The PDK used here is IHP SG13G2 with a modified .lib file: the timing, capacitance and power values were changed, while the .lef, .gds and wire RC files are unchanged. All results below are for the modified .lib, and differ from what the original PDK gives.

**src/rtl/biquad8_coeff_loader.sv**
```systemverilog
`default_nettype none
// +--------------------------------------------------------------------------+
// | biquad8_coeff_loader: replays a local coefficient table as WISHBONE      |
// | single writes into a biquad8 target, optionally followed by an update.   |
// | Option macro: BIQUAD8_LOADER_TIMEOUT_EN (response timeout, retry limit). |
// | Revision: 1.0                                                            |
// +--------------------------------------------------------------------------+
module biquad8_coeff_loader #(
    parameter int NENTRY     = 32,
    parameter int AW         = $clog2(NENTRY),
    parameter int GAP_CYCLES = 1
) (
    input  logic          wb_clk_i,
    input  logic          wb_rst_i,
    input  logic          tbl_wr_i,
    input  logic [AW-1:0] tbl_adr_i,
    input  logic [22:0]   tbl_dat_i,
    input  logic [AW:0]   nentry_i,
    input  logic          update_i,
    input  logic          start_i,
    output logic          busy_o,
    output logic          done_o,
    output logic          err_o,
    output logic          wb_cyc_o,
    output logic          wb_stb_o,
    output logic          wb_we_o,
    output logic [6:0]    wb_adr_o,
    output logic [31:0]   wb_dat_o,
    output logic [3:0]    wb_sel_o,
    input  logic          wb_ack_i,
    input  logic          wb_err_i,
    input  logic          wb_rty_i,
    input  logic [31:0]   wb_dat_i
);
    localparam logic [2:0]  c_ST_IDLE   = 3'd0;
    localparam logic [2:0]  c_ST_FETCH  = 3'd1;
    localparam logic [2:0]  c_ST_WRITE  = 3'd2;
    localparam logic [2:0]  c_ST_GAP    = 3'd3;
    localparam logic [2:0]  c_ST_UPDATE = 3'd4;
    localparam logic [2:0]  c_ST_DONE   = 3'd5;
    localparam logic [3:0]  c_GAP       = 4'(GAP_CYCLES);
    localparam logic [AW:0] c_NENTRY    = (AW+1)'(NENTRY);
    localparam logic [AW:0] c_ONE       = (AW+1)'(1);

    logic [2:0]  state_q, state_d;
    logic [AW:0] ptr_q, ptr_d;
    logic [AW:0] nent_q, nent_d;
    logic        upd_q, upd_d;
    logic        busy_q, busy_d;
    logic        done_q, done_d;
    logic        err_q, err_d;
    logic        cyc_q, cyc_d;
    logic [3:0]  gap_q, gap_d;
    logic [22:0] rd_q;
    logic [22:0] mem_q [NENTRY];
`ifdef BIQUAD8_LOADER_TIMEOUT_EN
    logic [15:0] tmo_q, tmo_d;
    logic [7:0]  rcnt_q, rcnt_d;
`endif

    logic [AW:0] w_nent;
    logic        w_resp;
    logic        w_last;
    logic        w_unused;

    assign w_nent   = (nentry_i > c_NENTRY) ? c_NENTRY : nentry_i;
    assign w_resp   = cyc_q & (wb_ack_i | wb_err_i | wb_rty_i);
    assign w_last   = ((ptr_q + c_ONE) == nent_q);
    assign w_unused = ^wb_dat_i;

    always_ff @(posedge wb_clk_i) begin
        if (tbl_wr_i && !busy_q)
            mem_q[tbl_adr_i] <= tbl_dat_i;
        if (state_q == c_ST_FETCH)
            rd_q <= mem_q[ptr_q[AW-1:0]];
    end

    always_ff @(posedge wb_clk_i) begin
        if (wb_rst_i) begin
            state_q <= c_ST_IDLE;
            ptr_q   <= '0;
            nent_q  <= '0;
            upd_q   <= 1'b0;
            busy_q  <= 1'b0;
            done_q  <= 1'b0;
            err_q   <= 1'b0;
            cyc_q   <= 1'b0;
            gap_q   <= '0;
`ifdef BIQUAD8_LOADER_TIMEOUT_EN
            tmo_q   <= '0;
            rcnt_q  <= '0;
`endif
        end else begin
            state_q <= state_d;
            ptr_q   <= ptr_d;
            nent_q  <= nent_d;
            upd_q   <= upd_d;
            busy_q  <= busy_d;
            done_q  <= done_d;
            err_q   <= err_d;
            cyc_q   <= cyc_d;
            gap_q   <= gap_d;
`ifdef BIQUAD8_LOADER_TIMEOUT_EN
            tmo_q   <= tmo_d;
            rcnt_q  <= rcnt_d;
`endif
        end
    end

    always_comb begin
        state_d = state_q;
        ptr_d   = ptr_q;
        nent_d  = nent_q;
        upd_d   = upd_q;
        busy_d  = busy_q;
        err_d   = err_q;
        gap_d   = gap_q;
        done_d  = (state_q == c_ST_DONE);
`ifdef BIQUAD8_LOADER_TIMEOUT_EN
        tmo_d   = cyc_q ? (tmo_q + 16'd1) : 16'd0;
        rcnt_d  = rcnt_q;
`endif
        case (state_q)
            c_ST_IDLE: begin
                if (start_i) begin
                    nent_d = w_nent;
                    upd_d  = update_i;
                    ptr_d  = '0;
                    err_d  = 1'b0;
                    busy_d = 1'b1;
`ifdef BIQUAD8_LOADER_TIMEOUT_EN
                    rcnt_d = '0;
`endif
                    if (w_nent != '0)
                        state_d = c_ST_FETCH;
                    else if (update_i)
                        state_d = c_ST_UPDATE;
                    else
                        state_d = c_ST_DONE;
                end
            end
            c_ST_FETCH: state_d = c_ST_WRITE;
            c_ST_WRITE, c_ST_UPDATE: begin
                if (cyc_q) begin
                    if (wb_err_i) begin
                        err_d   = 1'b1;
                        state_d = c_ST_DONE;
                    end else if (wb_ack_i) begin
`ifdef BIQUAD8_LOADER_TIMEOUT_EN
                        rcnt_d = '0;
`endif
                        if (state_q == c_ST_UPDATE) begin
                            state_d = c_ST_DONE;
                        end else begin
                            ptr_d = ptr_q + c_ONE;
                            if (w_last)
                                state_d = upd_q ? c_ST_UPDATE : c_ST_DONE;
                            else if (c_GAP == 4'd0)
                                state_d = c_ST_FETCH;
                            else begin
                                state_d = c_ST_GAP;
                                gap_d   = c_GAP - 4'd1;
                            end
                        end
                    end else if (wb_rty_i) begin
                        if (c_GAP == 4'd0)
                            state_d = (state_q == c_ST_UPDATE) ? c_ST_UPDATE : c_ST_FETCH;
                        else begin
                            state_d = c_ST_GAP;
                            gap_d   = c_GAP - 4'd1;
                        end
`ifdef BIQUAD8_LOADER_TIMEOUT_EN
                        rcnt_d = rcnt_q + 8'd1;
                        if (rcnt_q == 8'hFF) begin
                            err_d   = 1'b1;
                            state_d = c_ST_DONE;
                        end
                    end else if (tmo_q == 16'hFFFF) begin
                        err_d   = 1'b1;
                        state_d = c_ST_DONE;
`endif
                    end
                end
            end
            c_ST_GAP: begin
                // ptr only reaches nent once every entry is acked, so a retried update lands here
                if (gap_q == 4'd0)
                    state_d = (ptr_q == nent_q) ? c_ST_UPDATE : c_ST_FETCH;
                else
                    gap_d = gap_q - 4'd1;
            end
            c_ST_DONE: begin
                busy_d  = 1'b0;
                state_d = c_ST_IDLE;
            end
            default: state_d = c_ST_IDLE;
        endcase
        // A response always drops cyc for at least one cycle, even on WRITE->UPDATE
        cyc_d = ((state_d == c_ST_WRITE) || (state_d == c_ST_UPDATE)) && !w_resp;
    end

    always_comb begin
        wb_adr_o = '0;
        wb_dat_o = '0;
        wb_sel_o = '0;
        if (cyc_q) begin
            wb_sel_o = 4'hF;
            if (state_q == c_ST_UPDATE) begin
                wb_adr_o = 7'h00;
                wb_dat_o = 32'h0000_0001;
            end else begin
                wb_adr_o = {rd_q[22:18], 2'b00};
                wb_dat_o = {14'b0, rd_q[17:0]};
            end
        end
    end

    assign wb_cyc_o = cyc_q;
    assign wb_stb_o = cyc_q;
    assign wb_we_o  = cyc_q;
    assign busy_o   = busy_q;
    assign done_o   = done_q;
    assign err_o    = err_q;
endmodule
`default_nettype wire
```
**config.mk**
```make
export PLATFORM = ihp-sg13g2
export DESIGN_NAME = biquad8_coeff_loader
export DESIGN_NICKNAME = d
export VERILOG_FILES = /design/src/rtl/biquad8_coeff_loader.sv
export SDC_FILE = /design/constraint.sdc
export NUM_CORES = 1
export LEC_CHECK = 0
export ABC_CLOCK_PERIOD_IN_PS = 1300
export BUFFER_PORTS_ARGS = -buffer_cell sg13g2_buf_2
export CORE_AREA = 30 30 352 387
export DETAILED_ROUTE_END_ITERATION = 12
export DIE_AREA = 0 0 382 417
export GPL_TIMING_DRIVEN = 0
export LIB_FILES = /design/modified/sg13g2_stdcell_typ_1p20V_25C.lib
export PLACE_DENSITY = 0.76
export SLEW_MARGIN = 20
export SYNTH_ARGS = -nofsm -noshare
export SYNTH_HDL_FRONTEND = slang
export SYNTH_SLANG_ARGS = --single-unit
```
**constraint.sdc**
```tcl
create_clock -name wb_clk_i -period 1.3 [get_ports wb_clk_i]
set_clock_uncertainty 0.15 [all_clocks]
set_input_delay 0.065 -clock wb_clk_i [delete_from_list [all_inputs] [get_ports wb_clk_i]]
set_output_delay 0.065 -clock wb_clk_i [all_outputs]
set_load 0.01 [all_outputs]
```
**ihp-sg13g2_excerpts/config.mk**
```make
# Some lines of ihp-sg13g2/config.mk
# The design's config.mk overrides what is set with ?=.
export DONT_USE_CELLS += \
sg13g2_lgcp_1 \
sg13g2_sighold \
sg13g2_slgcp_1 \
sg13g2_dfrbp_2
export IO_PLACER_V ?= Metal2
export IO_PLACER_H ?= Metal3
export CORE_MARGIN ?= 17.5
export PLACE_DENSITY ?= 0.65
export MIN_ROUTING_LAYER    ?= Metal2
export MAX_ROUTING_LAYER    ?= Metal5
```
**ihp-sg13g2_excerpts/tech.lef**
```lef
# Some lines of ihp-sg13g2/lef/sg13g2_tech.lef
LAYER Metal1
  TYPE ROUTING ;
  DIRECTION HORIZONTAL ;
  PITCH 0.42 ;
  WIDTH 0.16 ;
END Metal1
LAYER Metal2
  TYPE ROUTING ;
  DIRECTION VERTICAL ;
  PITCH 0.48 ;
  WIDTH 0.20 ;
END Metal2
LAYER Metal3
  TYPE ROUTING ;
  DIRECTION HORIZONTAL ;
  PITCH 0.42 ;
  WIDTH 0.20 ;
END Metal3
LAYER Metal4
  TYPE ROUTING ;
  DIRECTION VERTICAL ;
  PITCH 0.48 ;
  WIDTH 0.20 ;
END Metal4
LAYER Metal5
  TYPE ROUTING ;
  DIRECTION HORIZONTAL ;
  PITCH 0.42 ;
  WIDTH 0.20 ;
END Metal5
# Some lines of ihp-sg13g2/lef/sg13g2_stdcell.lef
SITE CoreSite
  CLASS CORE ;
  SIZE 0.48 BY 3.78 ;
END CoreSite
```
**ihp-sg13g2_excerpts/setRC.tcl**
```tcl
# Some lines of ihp-sg13g2/setRC.tcl
# Resistance in kohm and capacitance in pF, per um of wire. Final timing uses extracted values instead.
set_layer_rc -layer Metal2 -resistance 2.53519E-03 -capacitance 1.69121E-04
set_layer_rc -layer Metal3 -resistance 1.54329E-03 -capacitance 1.82832E-04
set_layer_rc -layer Metal4 -resistance 6.31424E-04 -capacitance 1.66454E-04
set_layer_rc -layer Metal5 -resistance 6.84051E-04 -capacitance 8.57431E-05
set_wire_rc -signal -resistance 2.07259E-03 -capacitance 1.73072E-04
set_wire_rc -clock -resistance 2.48603E-03 -capacitance 1.44812E-04
```
**ihp-sg13g2_excerpts/modified/cells.lib**
```liberty
/* modified .lib (not the original values) */
/* Excerpt of the modified library that the flow read. It holds, for a selection of cell families,
   the type with the most instances after synthesis. Some cells of the worst setup path after
   synthesis are included. Some of that path's arcs have their delay table, with only the index
   points near the path's slews and loads. Of an arc's conditions, only those that set its delay on
   the path are kept. Further tables are examples, with their first few index points only. Other
   cells, attributes and tables are omitted. */
/* /design/modified/sg13g2_stdcell_typ_1p20V_25C.lib (modified) */
library (sg13g2_stdcell_typ_1p20V_25C) {
  delay_model : table_lookup;
  capacitive_load_unit (1,pf);
  leakage_power_unit : "1pW";
  time_unit : "1ns";
  voltage_unit : "1V";
  nom_voltage : 1.2;
  power_lut_template (POWER_7x7ds1) {
    variable_1 : input_transition_time;
    variable_2 : total_output_net_capacitance;
  }
  lu_table_template (TIMING_DELAY_7x7ds1) {
    variable_1 : input_net_transition;
    variable_2 : total_output_net_capacitance;
  }
  power_lut_template (passive_POWER_7x1ds1) {
    variable_1 : input_transition_time;
  }
  cell (sg13g2_a21oi_1) {
    area : 9.072;
    cell_leakage_power : 108.753;
    pin (Y) {
      direction : "output";
      function : "!((A1*A2)+B1)";
      timing () {
        related_pin : "A2";
        timing_sense : negative_unate;
        timing_type : combinational;
        cell_rise (TIMING_DELAY_7x7ds1) {
          index_1 ("0.0186, 0.0966, 0.174");
          index_2 ("0.001, 0.0234");
          values ( \
            "0.0390113, 0.13238", \
            "0.0590184, 0.155942", \
            "0.0710966, 0.175708" \
          );
        }
        cell_fall (TIMING_DELAY_7x7ds1) {
          index_1 ("0.0186, 0.0966, 0.174");
          index_2 ("0.001, 0.0234");
          values ( \
            "0.0310457, 0.0981525", \
            "0.0514929, 0.124664", \
            "0.0649337, 0.147625" \
          );
        }
      }
    }
    pin (A1) {
      direction : "input";
      capacitance : 0.00265225;
      rise_capacitance : 0.00262761;
      fall_capacitance : 0.00267689;
    }
    pin (A2) {
      direction : "input";
      capacitance : 0.00268355;
      rise_capacitance : 0.00272432;
      fall_capacitance : 0.00264278;
    }
    pin (B1) {
      direction : "input";
      capacitance : 0.0025329;
      rise_capacitance : 0.00259494;
      fall_capacitance : 0.00247086;
    }
  }
  cell (sg13g2_and2_1) {
    area : 9.072;
    cell_leakage_power : 103.208;
    pin (X) {
      direction : "output";
      function : "(A*B)";
      timing () {
        related_pin : "A";
        timing_sense : positive_unate;
        timing_type : combinational;
        cell_rise (TIMING_DELAY_7x7ds1) {
          index_1 ("0.0186, 0.0966, 0.174");
          index_2 ("0.001, 0.0234, 0.039");
          values ( \
            "0.0377896, 0.0769967, 0.101907", \
            "0.0561377, 0.0958996, 0.120767", \
            "0.0681783, 0.108411, 0.133407" \
          );
        }
      }
    }
    pin (A) {
      direction : "input";
      capacitance : 0.00188149;
      rise_capacitance : 0.00188283;
      fall_capacitance : 0.00188015;
    }
    pin (B) {
      direction : "input";
      capacitance : 0.00187673;
      rise_capacitance : 0.00191623;
      fall_capacitance : 0.00183723;
    }
  }
  cell (sg13g2_buf_1) {
    area : 7.2576;
    cell_leakage_power : 98.1821;
    pin (X) {
      direction : "output";
      function : "A";
      internal_power () {
        related_pin : "A";
        rise_power (POWER_7x7ds1) {
          index_1 ("0.0186, 0.0966, 0.174");
          index_2 ("0.001, 0.0234");
          values ( \
            "0.00514298, 0.00551198", \
            "0.00489874, 0.0052012", \
            "0.00493294, 0.00515481" \
          );
        }
      }
    }
    pin (A) {
      direction : "input";
      capacitance : 0.00217285;
      rise_capacitance : 0.00220102;
      fall_capacitance : 0.00214469;
    }
  }
  cell (sg13g2_buf_4) {
    area : 14.5152;
    pin (X) {
      direction : "output";
      function : "A";
      timing () {
        related_pin : "A";
        timing_sense : positive_unate;
        timing_type : combinational;
        cell_rise (TIMING_DELAY_7x7ds1) {
          index_1 ("0.0186, 0.0966, 0.174");
          index_2 ("0.001, 0.0936");
          values ( \
            "0.0524384, 0.108389", \
            "0.0832959, 0.140122", \
            "0.105131, 0.163787" \
          );
        }
      }
    }
    pin (A) {
      direction : "input";
      capacitance : 0.00355406;
      rise_capacitance : 0.00370483;
      fall_capacitance : 0.00340331;
    }
  }
  cell (sg13g2_buf_8) {
    area : 23.5872;
    pin (X) {
      direction : "output";
      function : "A";
      timing () {
        related_pin : "A";
        timing_sense : positive_unate;
        timing_type : combinational;
        cell_rise (TIMING_DELAY_7x7ds1) {
          index_1 ("0.0186, 0.0966");
          index_2 ("0.001, 0.1872, 0.312");
          values ( \
            "0.0413441, 0.0952461, 0.127708", \
            "0.0693221, 0.124094, 0.156446" \
          );
        }
      }
    }
    pin (A) {
      direction : "input";
      capacitance : 0.00822315;
      rise_capacitance : 0.0083605;
      fall_capacitance : 0.00808581;
    }
  }
  cell (sg13g2_dfrbpq_1) {
    area : 48.9888;
    cell_leakage_power : 377.782;
    pin (Q) {
      direction : "output";
      function : "IQ";
      timing () {
        related_pin : "CLK";
        timing_sense : non_unate;
        timing_type : rising_edge;
        cell_rise (TIMING_DELAY_7x7ds1) {
          index_1 ("0.0186, 0.0966");
          index_2 ("0.001, 0.0234, 0.039");
          values ( \
            "0.0953503, 0.135149, 0.161572", \
            "0.118269, 0.158418, 0.184912" \
          );
        }
      }
    }
    pin (CLK) {
      direction : "input";
      capacitance : 0.00246502;
      rise_capacitance : 0.00264272;
      fall_capacitance : 0.00225769;
      internal_power () {
        rise_power (passive_POWER_7x1ds1) {
          index_1 ("0.0186, 0.0966, 0.174");
          values ( \
            "0.0162388, 0.0156709, 0.0157097" \
          );
        }
      }
    }
    pin (D) {
      direction : "input";
      capacitance : 0.00126346;
      rise_capacitance : 0.00125448;
      fall_capacitance : 0.00127245;
    }
    pin (RESET_B) {
      direction : "input";
      capacitance : 0.00452713;
      rise_capacitance : 0.00453597;
      fall_capacitance : 0.00451976;
    }
    ff (IQ,IQN) {
      clear : "RESET_B'";
      clocked_on : "CLK";
      next_state : "D";
    }
  }
  cell (sg13g2_inv_1) {
    area : 5.4432;
    cell_leakage_power : 57.3329;
    pin (Y) {
      direction : "output";
      function : "!(A)";
      timing () {
        related_pin : "A";
        timing_sense : negative_unate;
        timing_type : combinational;
        cell_rise (TIMING_DELAY_7x7ds1) {
          index_1 ("0.0186, 0.0966, 0.174");
          index_2 ("0.001, 0.0234, 0.039");
          values ( \
            "0.0141896, 0.0585789, 0.0884145", \
            "0.027485, 0.0878915, 0.118916", \
            "0.0341269, 0.111111, 0.145754" \
          );
        }
      }
    }
    pin (A) {
      direction : "input";
      capacitance : 0.00263805;
      rise_capacitance : 0.00268566;
      fall_capacitance : 0.00259045;
    }
  }
  cell (sg13g2_mux2_1) {
    area : 18.144;
    cell_leakage_power : 310.387;
    pin (X) {
      direction : "output";
      function : "(!S*A0)+(S*A1)";
      internal_power () {
        related_pin : "S";
        rise_power (POWER_7x7ds1) {
          index_1 ("0.0186, 0.0966, 0.174");
          index_2 ("0.001, 0.0234");
          values ( \
            "0.010166, 0.0105923", \
            "0.0100637, 0.0104683", \
            "0.0100287, 0.0103541" \
          );
        }
      }
    }
    pin (A0) {
      direction : "input";
      capacitance : 0.00194638;
      rise_capacitance : 0.00197611;
      fall_capacitance : 0.00191666;
    }
    pin (A1) {
      direction : "input";
      capacitance : 0.00201923;
      rise_capacitance : 0.00204883;
      fall_capacitance : 0.00198962;
    }
    pin (S) {
      direction : "input";
      capacitance : 0.00353522;
      rise_capacitance : 0.00356761;
      fall_capacitance : 0.00350282;
    }
  }
  cell (sg13g2_mux4_1) {
    area : 38.1024;
    pin (X) {
      direction : "output";
      function : "(A0*(!S0*!S1))+(A1*(S0*!S1))+(A2*(!S0*S1))+(A3*(S0*S1))";
      timing () {
        related_pin : "A0";
        timing_sense : positive_unate;
        timing_type : combinational;
        cell_fall (TIMING_DELAY_7x7ds1) {
          index_1 ("0.0186, 0.0966, 0.174");
          index_2 ("0.001, 0.0234");
          values ( \
            "0.142495, 0.212884", \
            "0.170878, 0.241611", \
            "0.192998, 0.264255" \
          );
        }
      }
      timing () {
        related_pin : "S0";
        timing_sense : negative_unate;
        timing_type : combinational;
        when : "(A2 * !A3 * S1)";
        cell_fall (TIMING_DELAY_7x7ds1) {
          index_1 ("0.0186, 0.0966");
          index_2 ("0.001, 0.0234");
          values ( \
            "0.173403, 0.245443", \
            "0.208641, 0.280556" \
          );
        }
      }
    }
    pin (A0) {
      direction : "input";
      capacitance : 0.00194768;
      rise_capacitance : 0.00197812;
      fall_capacitance : 0.00191724;
    }
    pin (A1) {
      direction : "input";
      capacitance : 0.00193182;
      rise_capacitance : 0.00196038;
      fall_capacitance : 0.00190326;
    }
    pin (A2) {
      direction : "input";
      capacitance : 0.00194674;
      rise_capacitance : 0.00197596;
      fall_capacitance : 0.00191751;
    }
    pin (A3) {
      direction : "input";
      capacitance : 0.00198997;
      rise_capacitance : 0.00201837;
      fall_capacitance : 0.00196155;
    }
    pin (S0) {
      direction : "input";
      capacitance : 0.00577415;
      rise_capacitance : 0.00688146;
      fall_capacitance : 0.00466683;
    }
    pin (S1) {
      direction : "input";
      capacitance : 0.00351263;
      rise_capacitance : 0.00355131;
      fall_capacitance : 0.00347396;
    }
  }
  cell (sg13g2_nand2_1) {
    area : 7.2576;
    cell_leakage_power : 80.4331;
    pin (Y) {
      direction : "output";
      function : "!(A*B)";
      timing () {
        related_pin : "A";
        timing_sense : negative_unate;
        timing_type : combinational;
        cell_rise (TIMING_DELAY_7x7ds1) {
          index_1 ("0.0186, 0.0966, 0.174");
          index_2 ("0.001, 0.0234");
          values ( \
            "0.0195375, 0.0746999", \
            "0.0375868, 0.111381", \
            "0.0465942, 0.140445" \
          );
        }
      }
    }
    pin (A) {
      direction : "input";
      capacitance : 0.00230874;
      rise_capacitance : 0.00234211;
      fall_capacitance : 0.00227538;
    }
    pin (B) {
      direction : "input";
      capacitance : 0.0023825;
      rise_capacitance : 0.00247682;
      fall_capacitance : 0.00228816;
    }
  }
  cell (sg13g2_nor2_1) {
    area : 7.2576;
    cell_leakage_power : 81.265;
    pin (Y) {
      direction : "output";
      function : "!(A+B)";
      timing () {
        related_pin : "A";
        timing_sense : negative_unate;
        timing_type : combinational;
        cell_rise (TIMING_DELAY_7x7ds1) {
          index_1 ("0.0186, 0.0966, 0.174");
          index_2 ("0.001, 0.0234");
          values ( \
            "0.0427869, 0.176375", \
            "0.0669228, 0.208121", \
            "0.0800374, 0.23582" \
          );
        }
      }
    }
    pin (A) {
      direction : "input";
      capacitance : 0.0031319;
      rise_capacitance : 0.00310255;
      fall_capacitance : 0.00316126;
    }
    pin (B) {
      direction : "input";
      capacitance : 0.00300663;
      rise_capacitance : 0.00308255;
      fall_capacitance : 0.0029307;
    }
  }
  cell (sg13g2_o21ai_1) {
    area : 9.072;
    cell_leakage_power : 165.898;
    pin (Y) {
      direction : "output";
      function : "!((A1+A2)*B1)";
      timing () {
        related_pin : "A1";
        timing_sense : negative_unate;
        timing_type : combinational;
        cell_rise (TIMING_DELAY_7x7ds1) {
          index_1 ("0.0186, 0.0966, 0.174");
          index_2 ("0.001, 0.0234, 0.039");
          values ( \
            "0.0474575, 0.158775, 0.234999", \
            "0.0676973, 0.181783, 0.258207", \
            "0.0808576, 0.201473, 0.278177" \
          );
        }
      }
    }
    pin (A1) {
      direction : "input";
      capacitance : 0.00229265;
      rise_capacitance : 0.00235564;
      fall_capacitance : 0.00222967;
    }
    pin (A2) {
      direction : "input";
      capacitance : 0.00227161;
      rise_capacitance : 0.00239873;
      fall_capacitance : 0.00214449;
    }
    pin (B1) {
      direction : "input";
      capacitance : 0.00218255;
      rise_capacitance : 0.00224374;
      fall_capacitance : 0.00212136;
    }
  }
  cell (sg13g2_or3_1) {
    area : 12.7008;
    cell_leakage_power : 163.377;
    pin (X) {
      direction : "output";
      function : "(A+B+C)";
      timing () {
        related_pin : "A";
        timing_sense : positive_unate;
        timing_type : combinational;
        cell_rise (TIMING_DELAY_7x7ds1) {
          index_1 ("0.0186, 0.0966");
          index_2 ("0.001, 0.0234");
          values ( \
            "0.0555185, 0.113689", \
            "0.0906801, 0.14919" \
          );
        }
      }
    }
    pin (A) {
      direction : "input";
      capacitance : 0.00173813;
      rise_capacitance : 0.00174522;
      fall_capacitance : 0.00173105;
    }
    pin (B) {
      direction : "input";
      capacitance : 0.00169351;
      rise_capacitance : 0.00171813;
      fall_capacitance : 0.00166889;
    }
    pin (C) {
      direction : "input";
      capacitance : 0.00161006;
      rise_capacitance : 0.00167459;
      fall_capacitance : 0.00154554;
    }
  }
  cell (sg13g2_tiehi) {
    area : 7.2576;
    cell_leakage_power : 68.518;
    pin (L_HI) {
      direction : "output";
      function : "1";
    }
  }
  cell (sg13g2_xnor2_1) {
    area : 14.5152;
    cell_leakage_power : 278.517;
    pin (Y) {
      direction : "output";
      function : "!(A^B)";
      timing () {
        related_pin : "A";
        timing_sense : non_unate;
        timing_type : combinational;
        cell_rise (TIMING_DELAY_7x7ds1) {
          index_1 ("0.0186, 0.0966");
          index_2 ("0.001, 0.0234, 0.039");
          values ( \
            "0.0473246, 0.162181, 0.240422", \
            "0.0712859, 0.190167, 0.268725" \
          );
        }
      }
    }
    pin (A) {
      direction : "input";
      capacitance : 0.00449743;
      rise_capacitance : 0.00452398;
      fall_capacitance : 0.00447088;
    }
    pin (B) {
      direction : "input";
      capacitance : 0.00407065;
      rise_capacitance : 0.00408769;
      fall_capacitance : 0.00405361;
    }
  }
}
```
Results with the modified .lib:
# Word level (Yosys, flattened, before mapping)
# Memories as Yosys holds them, arrays and structs flattened. A register that Yosys moved wholly into a read port is not among the register bits.
# Index checks and enable logic that the tools add are counted.
# op_classes
reduce_logical	17
mux	41
n_bitwise	3
n_eq_ne	19
n_addsub	2
magnitude_cmp	1
# ops
operator	n
two-way mux 18 bit	2
two-way mux 6 bit	6
two-way mux 4 bit	8
two-way mux 3 bit	10
two-way mux 7 bit	2
inequality test 2 bit, second input constant	7
== test 6 bit	2
case mux 3 bit (4 select lines)	1
case mux 6 bit (2 select lines)	1
== test 3 x 2 -> 1 bit, second input constant	3
== test 3 bit, second input constant	3
inequality test 3 bit, second input constant	3
two-way mux 1 bit	8
case mux 4 bit (2 select lines)	1
AND reduction 7 bit	1
adder 6 x 1 -> 6 bit, second input constant	1
greater-than comparator 6 bit, second input constant	1
AND reduction 6 bit	1
nonzero test 2 bit	3
nonzero test 6 bit	1
logical NOT 4 bit	1
case mux 1 bit (2 select lines)	2
AND reduction 2 bit	2
AND reduction 4 bit	1
other kinds (9)	12
# word_totals
ff_bits	24
output_inout_bits	49
n_memories	1
inputBits	74
ram_bits	736
word_cells	93
# memory_table
name	words	word_bits	read_ports	rd_ports_with_merged_regs	wr	line	source
mem_q	32	23	1	1	1	55	logic [22:0] mem_q [NENTRY];

# Depth between registers and ports, before layout
# logic_depth
word_depth	11
mapped_depth	10

# Worst setup path after synthesis
# OpenSTA, ideal clock, no wires.
# synth_path
path_type	reg2reg
from	register ptr_q[0]
to	register rd_q[16], read port of mem_q
path_buffers	4
setup_slack_ns	0.211
setup_ns	0.074
stages_incl_launch_ff	9
arrival_time_ns	0.865
path_cell_list	dfrbpq_1 > buf_8 > buf_4 > buf_4 > buf_4 > mux4_1 > mux4_1 > a21oi_1 > a21oi_1
# synth_rtl
element	line	source
from (decl)	46	logic [AW:0] ptr_q, ptr_d;
from (signal assigned)	95	ptr_q <= ptr_d;
to (decl)	54	logic [22:0] rd_q;

# Cells and area after synthesis, for the excerpt's cell types
# synth_cell_usage
cell_type	n	total_area_um2
dfrbpq_1	783	38358.2
mux2_1	744	13499.1
mux4_1	220	8382.5
buf_1	174	1262.8
a21oi_1	76	689.5
nor2_1	62	450.0
buf_4	47	682.2
nand2_1	35	254.0
o21ai_1	33	299.4
and2_1	29	263.1
inv_1	10	54.4
xnor2_1	6	87.1
or3_1	5	63.5
buf_8	4	94.3
tiehi	1	7.3
types not in the excerpt (22)	221	2208.0
total	2450	66655.5

# Slew, load and delay along the worst setup path after synthesis
# OpenSTA, ideal clock, no wires.
# synth_launch
path_type	reg2reg
launch_clock_arrival_ns	0.0000
# synth_path_arcs
cell_type	pins	edge_in_out	in_slew_ns	load_pF	cell_delay_ns	t_out_ns
dfrbpq_1	CLK -> Q	rise -> rise	0.0000	0.0084	0.1029	0.1029
buf_8	A -> X	rise -> rise	0.0277	0.0229	0.0510	0.1539
buf_4	A -> X	rise -> rise	0.0187	0.0278	0.0687	0.2226
buf_4	A -> X	rise -> rise	0.0330	0.0656	0.0973	0.3199
buf_4	A -> X	rise -> rise	0.0597	0.0688	0.1100	0.4299
mux4_1	S0 -> X	rise -> fall	0.0623	0.0019	0.1961	0.6260
mux4_1	A0 -> X	fall -> fall	0.0314	0.0026	0.1523	0.7783
a21oi_1	A2 -> Y	fall -> rise	0.0345	0.0027	0.0503	0.8286
a21oi_1	A2 -> Y	rise -> fall	0.0368	0.0013	0.0367	0.8653
# synth_path_end
arrival_time_ns	0.8653
required_ns	1.0762
setup_slack_ns	0.2109

Results with the modified .lib:
==> metrics.md <==
| Metric | Value |
|---|---|
| Core ar. | `~110000 um^2` |
| Overall fraction of global-route tracks in use | `12.9%` |
| Total Nets Final | `3842` |
| Number of max-fanout violations in the final report | `1` |
| Register-to-register path setup slack | `-0.05 ns` |
| Final routed wire length divided by cell count | `43.0 um` |
| Dominant cells by area after synthesis | `sg13g2_dfrbpq_1 (58%), sg13g2_mux2_1 (20%), sg13g2_mux4_1 (13%)` |
| Min-Delay Endpoint | `err_o$_SDFFE_PP0P_` |
| Area growth, synth to finish | `29.2%` |
| Power spent charging and discharging nets | `11.0 mW` |
| Cell Chain, Critical Path | `buf_16, buf_16, buf_16, buf_16, buf_16, mux4_1, mux4_1, nor2b_2, a21oi_2, a21oi_2` |
| Yosys reg bits | `783` |
| Max clock buf depth | `3` |
| WL final | `roughly 160000 um` |
| Worst path slowest cell | `sg13g2_mux4_1` |
| Max capacitance violation total | `0` |
| Launching point of the worst reg2reg path | `ptr_q[0]$_SDFFE_PP0P_` |
| Area leader, netlist | `sg13g2_dfrbpq_1` |
| Final antenna-violating net count | `0` |
| Detailed-routing iteration count for the pre-antenna-repair pass | `5` |
| Global routing usage on Metal2 | `31.1%` |
| Status | `finished with violations` |
| Count of synthesis-stage warnings from yosys | `1` |
| Data arrival time of the critical path | `1.38 ns` |
| Delay contributed by the slowest stage of the critical path | `0.24 ns` |
| Cell count after synthesis | `roughly 2500` |
| Standard-cell row count | `94` |
| Relative contribution of the clock network to total power | `23.3%` |
| Required time worst endpoint | `1.32 ns` |
| I/O Buffers | `45` |
| Sort of element at the start of the critical path | `flip-flop` |
| Routed via count divided by cell count | `6.38` |
| Launch point of the worst hold path | `err_o$_SDFFE_PP0P_` |
| Number of clock sinks | `783` |
| Final count of pins violating max slew | `0` |
| Final Hold Fails | `0` |
| Pwr Density | `994 nW/um^2` |
| Root Buffer Master | `sg13g2_buf_16` |
| Number of buffers created by CTS | `115` |
| Most frequent cell after synthesis | `sg13g2_dfrbpq_1` |
| Slew of the pin with the lowest slew margin | `0.326 ns` |
| Vias in the first global route | `~25000` |
| Clock transition at the registers of the reported paths | `about 0.020 ns` |
| Failing checks | `max-fanout violations, negative setup slack` |
| Switching power share of the total | `12.8%` |
| Number of setup violations in the final report | `24` |
| Distinct cell type count after synthesis | `37` |
| Die extent in y | `417 um` |
| Total power draw | `85.6 mW` |
| Initial antenna violation count | `0` |
| Mean Syn Cell Area | `27.2 um^2` |
| Internal power | `74.6 mW` |
| Area fraction of the dominant cell type after synthesis | `57.5%` |
| Netlist Area Pre-Place | `between 60000 and 70000 um^2` |
| Final cycle utilization of the critical path | `104%` |
| First-pass GRT wire length | `224000 um` |
| Synth cell count leaders | `sg13g2_dfrbpq_1 (783), sg13g2_mux2_1 (744), sg13g2_mux4_1 (220)` |
| P_leak | `2750 nW` |
| Count of vias placed by the detailed router | `24139` |
| Synth Flop Type | `sg13g2_dfrbpq_1` |
| Type of the most critical hold path | `reg -> reg` |
| Setup repair after global routing missed its margin | `true` |
| Worst Path Max Fanout | `7` |
| Minimum setup slack in the final design | `-0.0536 ns` |
| Metal4 Resource Use GR | `1.14%` |
| Depth of the worst register-to-register path | `10` |
| Overall die width | `382 um` |
| Number of well-tap cells placed | `0` |
| Insertion delay of the later-clocked pin in the worst-skew pair | `0.25 ns` |
| Worst hold path cell count | `2` |
| Most used cell along the critical path | `sg13g2_buf_16` |
| Worst-case setup slack after placement | `-1.30 ns` |
| Maximum clock frequency | `739 MHz` |
| Metal3 track demand over resource | `20.4%` |
| End of the worst register-to-register path | `rd_q[2]$_DFFE_PP_` |
| Fraction of layout cells with a size suffix above 1 | `15.2%` |
| Ports | `123` |
| Effective utilization at floorplan | `58.3%` |
| Worst vdd ir | `roughly 32 mV` |
| Remaining global-route overflow | `0` |
| Final worst path period need | `1.35 ns` |
| Fraction of the core area covered by cells at the end of the flow | `75.4%` |
| Clock tree from TritonCTS | `done` |
| Part of the total power dissipated in combinational logic | `approximately 8.6%` |
| Tightest slew margin relative to the limit | `87.0%` |
| Drt drc | `0` |
| Detailed Place HPWL | `about 120000 um` |
| CP Class | `reg -> reg` |
| Seq pwr share | `between 60% and 70%` |
| GR peak layer | `Metal2` |
| Share of synthesized area occupied by flip-flops and latches | `between 50% and 60%` |
| Weighted congestion reported at the end of routability-driven placement | `about 0.50` |
| Die Area | `around 160000 um^2` |
| Maximum level of the CTS H-tree | `4` |
| Worst hold-check slack | `~0.045 ns` |
| DRC marker count from the first detailed-route iteration | `1617` |
| Pin count of the biggest net entering global routing | `17` |
| Capturing element type of the critical path | `flip-flop` |
## final cells by class
type                       count  area (um^2)
clock inverter                 1         5.44
antenna                        2         10.9
timing repair buffer         411         6300
sequential                   783        38400
buffer                       312         4150
fill                        4065        28200
tie                          799         5800
multi-input combinational   1336        25600
inverter                      10         54.4
clock buffer                 129         5850
## worst max-delay path: cells and delay by family, from the launching register on
| family | cells | cell delay, ns |
|---|---|---|
| multiplexers | 2 | 0.48 |
| buffers and inverters | 5 | 0.28 |
| AO/OA/AOI/OAI | 2 | 0.13 |
| flip-flops | 1 | 0.12 |
| AND/OR/NAND/NOR | 1 | 0.11 |
## registers in the layout, indices dropped and copies added (netlist names)
| name | cells |
|---|---|
| upd_q | 1 |
| done_o | 1 |
| nent_q | 6 |
| mem_q | 736 |
| rd_q | 23 |
| err_o | 1 |
| busy_o | 1 |
| gap_q | 4 |
| wb_cyc_o | 1 |
| ptr_q | 6 |
| state_q | 3 |
## kinds of logic after synthesis
| group | Yosys count | synth area share [%] |
|---|---|---|
| mux | 964 | 32.8 |
| buf+inv | 329 | 4.48 |
| compound gates | 123 | 1.75 |
| other cells | 2 | 0.0218 |
| xor+xnor | 8 | 0.174 |
| simple gates | 241 | 3.21 |
| flops | 783 | 57.5 |
## power groups by stage
stage	clock network, mW	logic (mW)	registers [mW]
floorplan	0	5.13	57.8
CTS	19.9	7.01	58.2
detailed placement	0	6.51	58.5
global route	20.6	7.84	58.5
finish	19.9	7.35	58.3
global placement	0	6.15	58.2
## through the flow
stage	TNS, ns	cells	cell area [um^2]
floorplan	0	3247	72400
global placement	-28.40	3292	72800
detailed placement	-138.57	3503	74400
CTS	-0.126	3724	84300
global route	-5.96	3781	86100
finish	-0.292	3783	86100
## cells in the final DEF, fill, tap and decap left out, types with 4 or more instances in the layout
cell type / count
sg13g2_a21o_1: 7
sg13g2_a21oi_1: 55
sg13g2_a21oi_2: 22
sg13g2_a22oi_1: 4
sg13g2_and2_1: 28
sg13g2_buf_1: 296
sg13g2_buf_16: 200
sg13g2_buf_2: 157
sg13g2_buf_4: 75
sg13g2_buf_8: 75
sg13g2_dfrbpq_1: 778
sg13g2_dfrbpq_2: 5
sg13g2_dlygate4sd3_1: 49
sg13g2_inv_1: 11
sg13g2_mux2_1: 744
sg13g2_mux4_1: 220
sg13g2_nand2_1: 32
sg13g2_nand2_2: 4
sg13g2_nand2b_1: 20
sg13g2_nand3_1: 7
sg13g2_nand3b_1: 11
sg13g2_nor2_1: 54
sg13g2_nor2_2: 8
sg13g2_nor2b_1: 23
sg13g2_nor2b_2: 17
sg13g2_nor3_1: 9
sg13g2_nor4_2: 6
sg13g2_o21ai_1: 33
sg13g2_or2_1: 4
sg13g2_or3_1: 5
sg13g2_tiehi: 783
sg13g2_tielo: 16
sg13g2_xnor2_1: 6
## worst max-delay path by stage
stage | start | to | slack [ns] | cells past startpoint
after detailed placement | ptr_q[1]$_SDFFE_PP0P_ | rd_q[2]$_DFFE_PP_ | -1.30 | 13
after floorplan | ptr_q[0]$_SDFFE_PP0P_ | rd_q[16]$_DFFE_PP_ | 0.21 | 8
after global routing | busy_o$_SDFFE_PP0P_ | mem_q[12][8]$_DFFE_PP_ | -0.10 | 12
after global placement | ptr_q[2]$_SDFFE_PP0P_ | rd_q[4]$_DFFE_PP_ | -0.38 | 8
final | ptr_q[0]$_SDFFE_PP0P_ | rd_q[2]$_DFFE_PP_ | -0.05 | 10
after CTS | ptr_q[0]$_SDFFE_PP0P_ | rd_q[2]$_DFFE_PP_ | -0.03 | 10
## routing by layer
metal / part of all wire, % / routed length, um
Metal5: 0.25 / 401
Metal3: 44 / 70900
Metal4: 5.8 / 9510
Metal2: 50 / 82100
## timing repair
item                                    4_1_cts  5_1_grt
setup buffers                                45       66
hold buffers                                 53        0
endpoints found under the setup margin      610      539
pin swaps                                    12       22
hold endpoints to repair                    220        0
resized for setup                           387      189
Power figures use the tool's default switching activity.
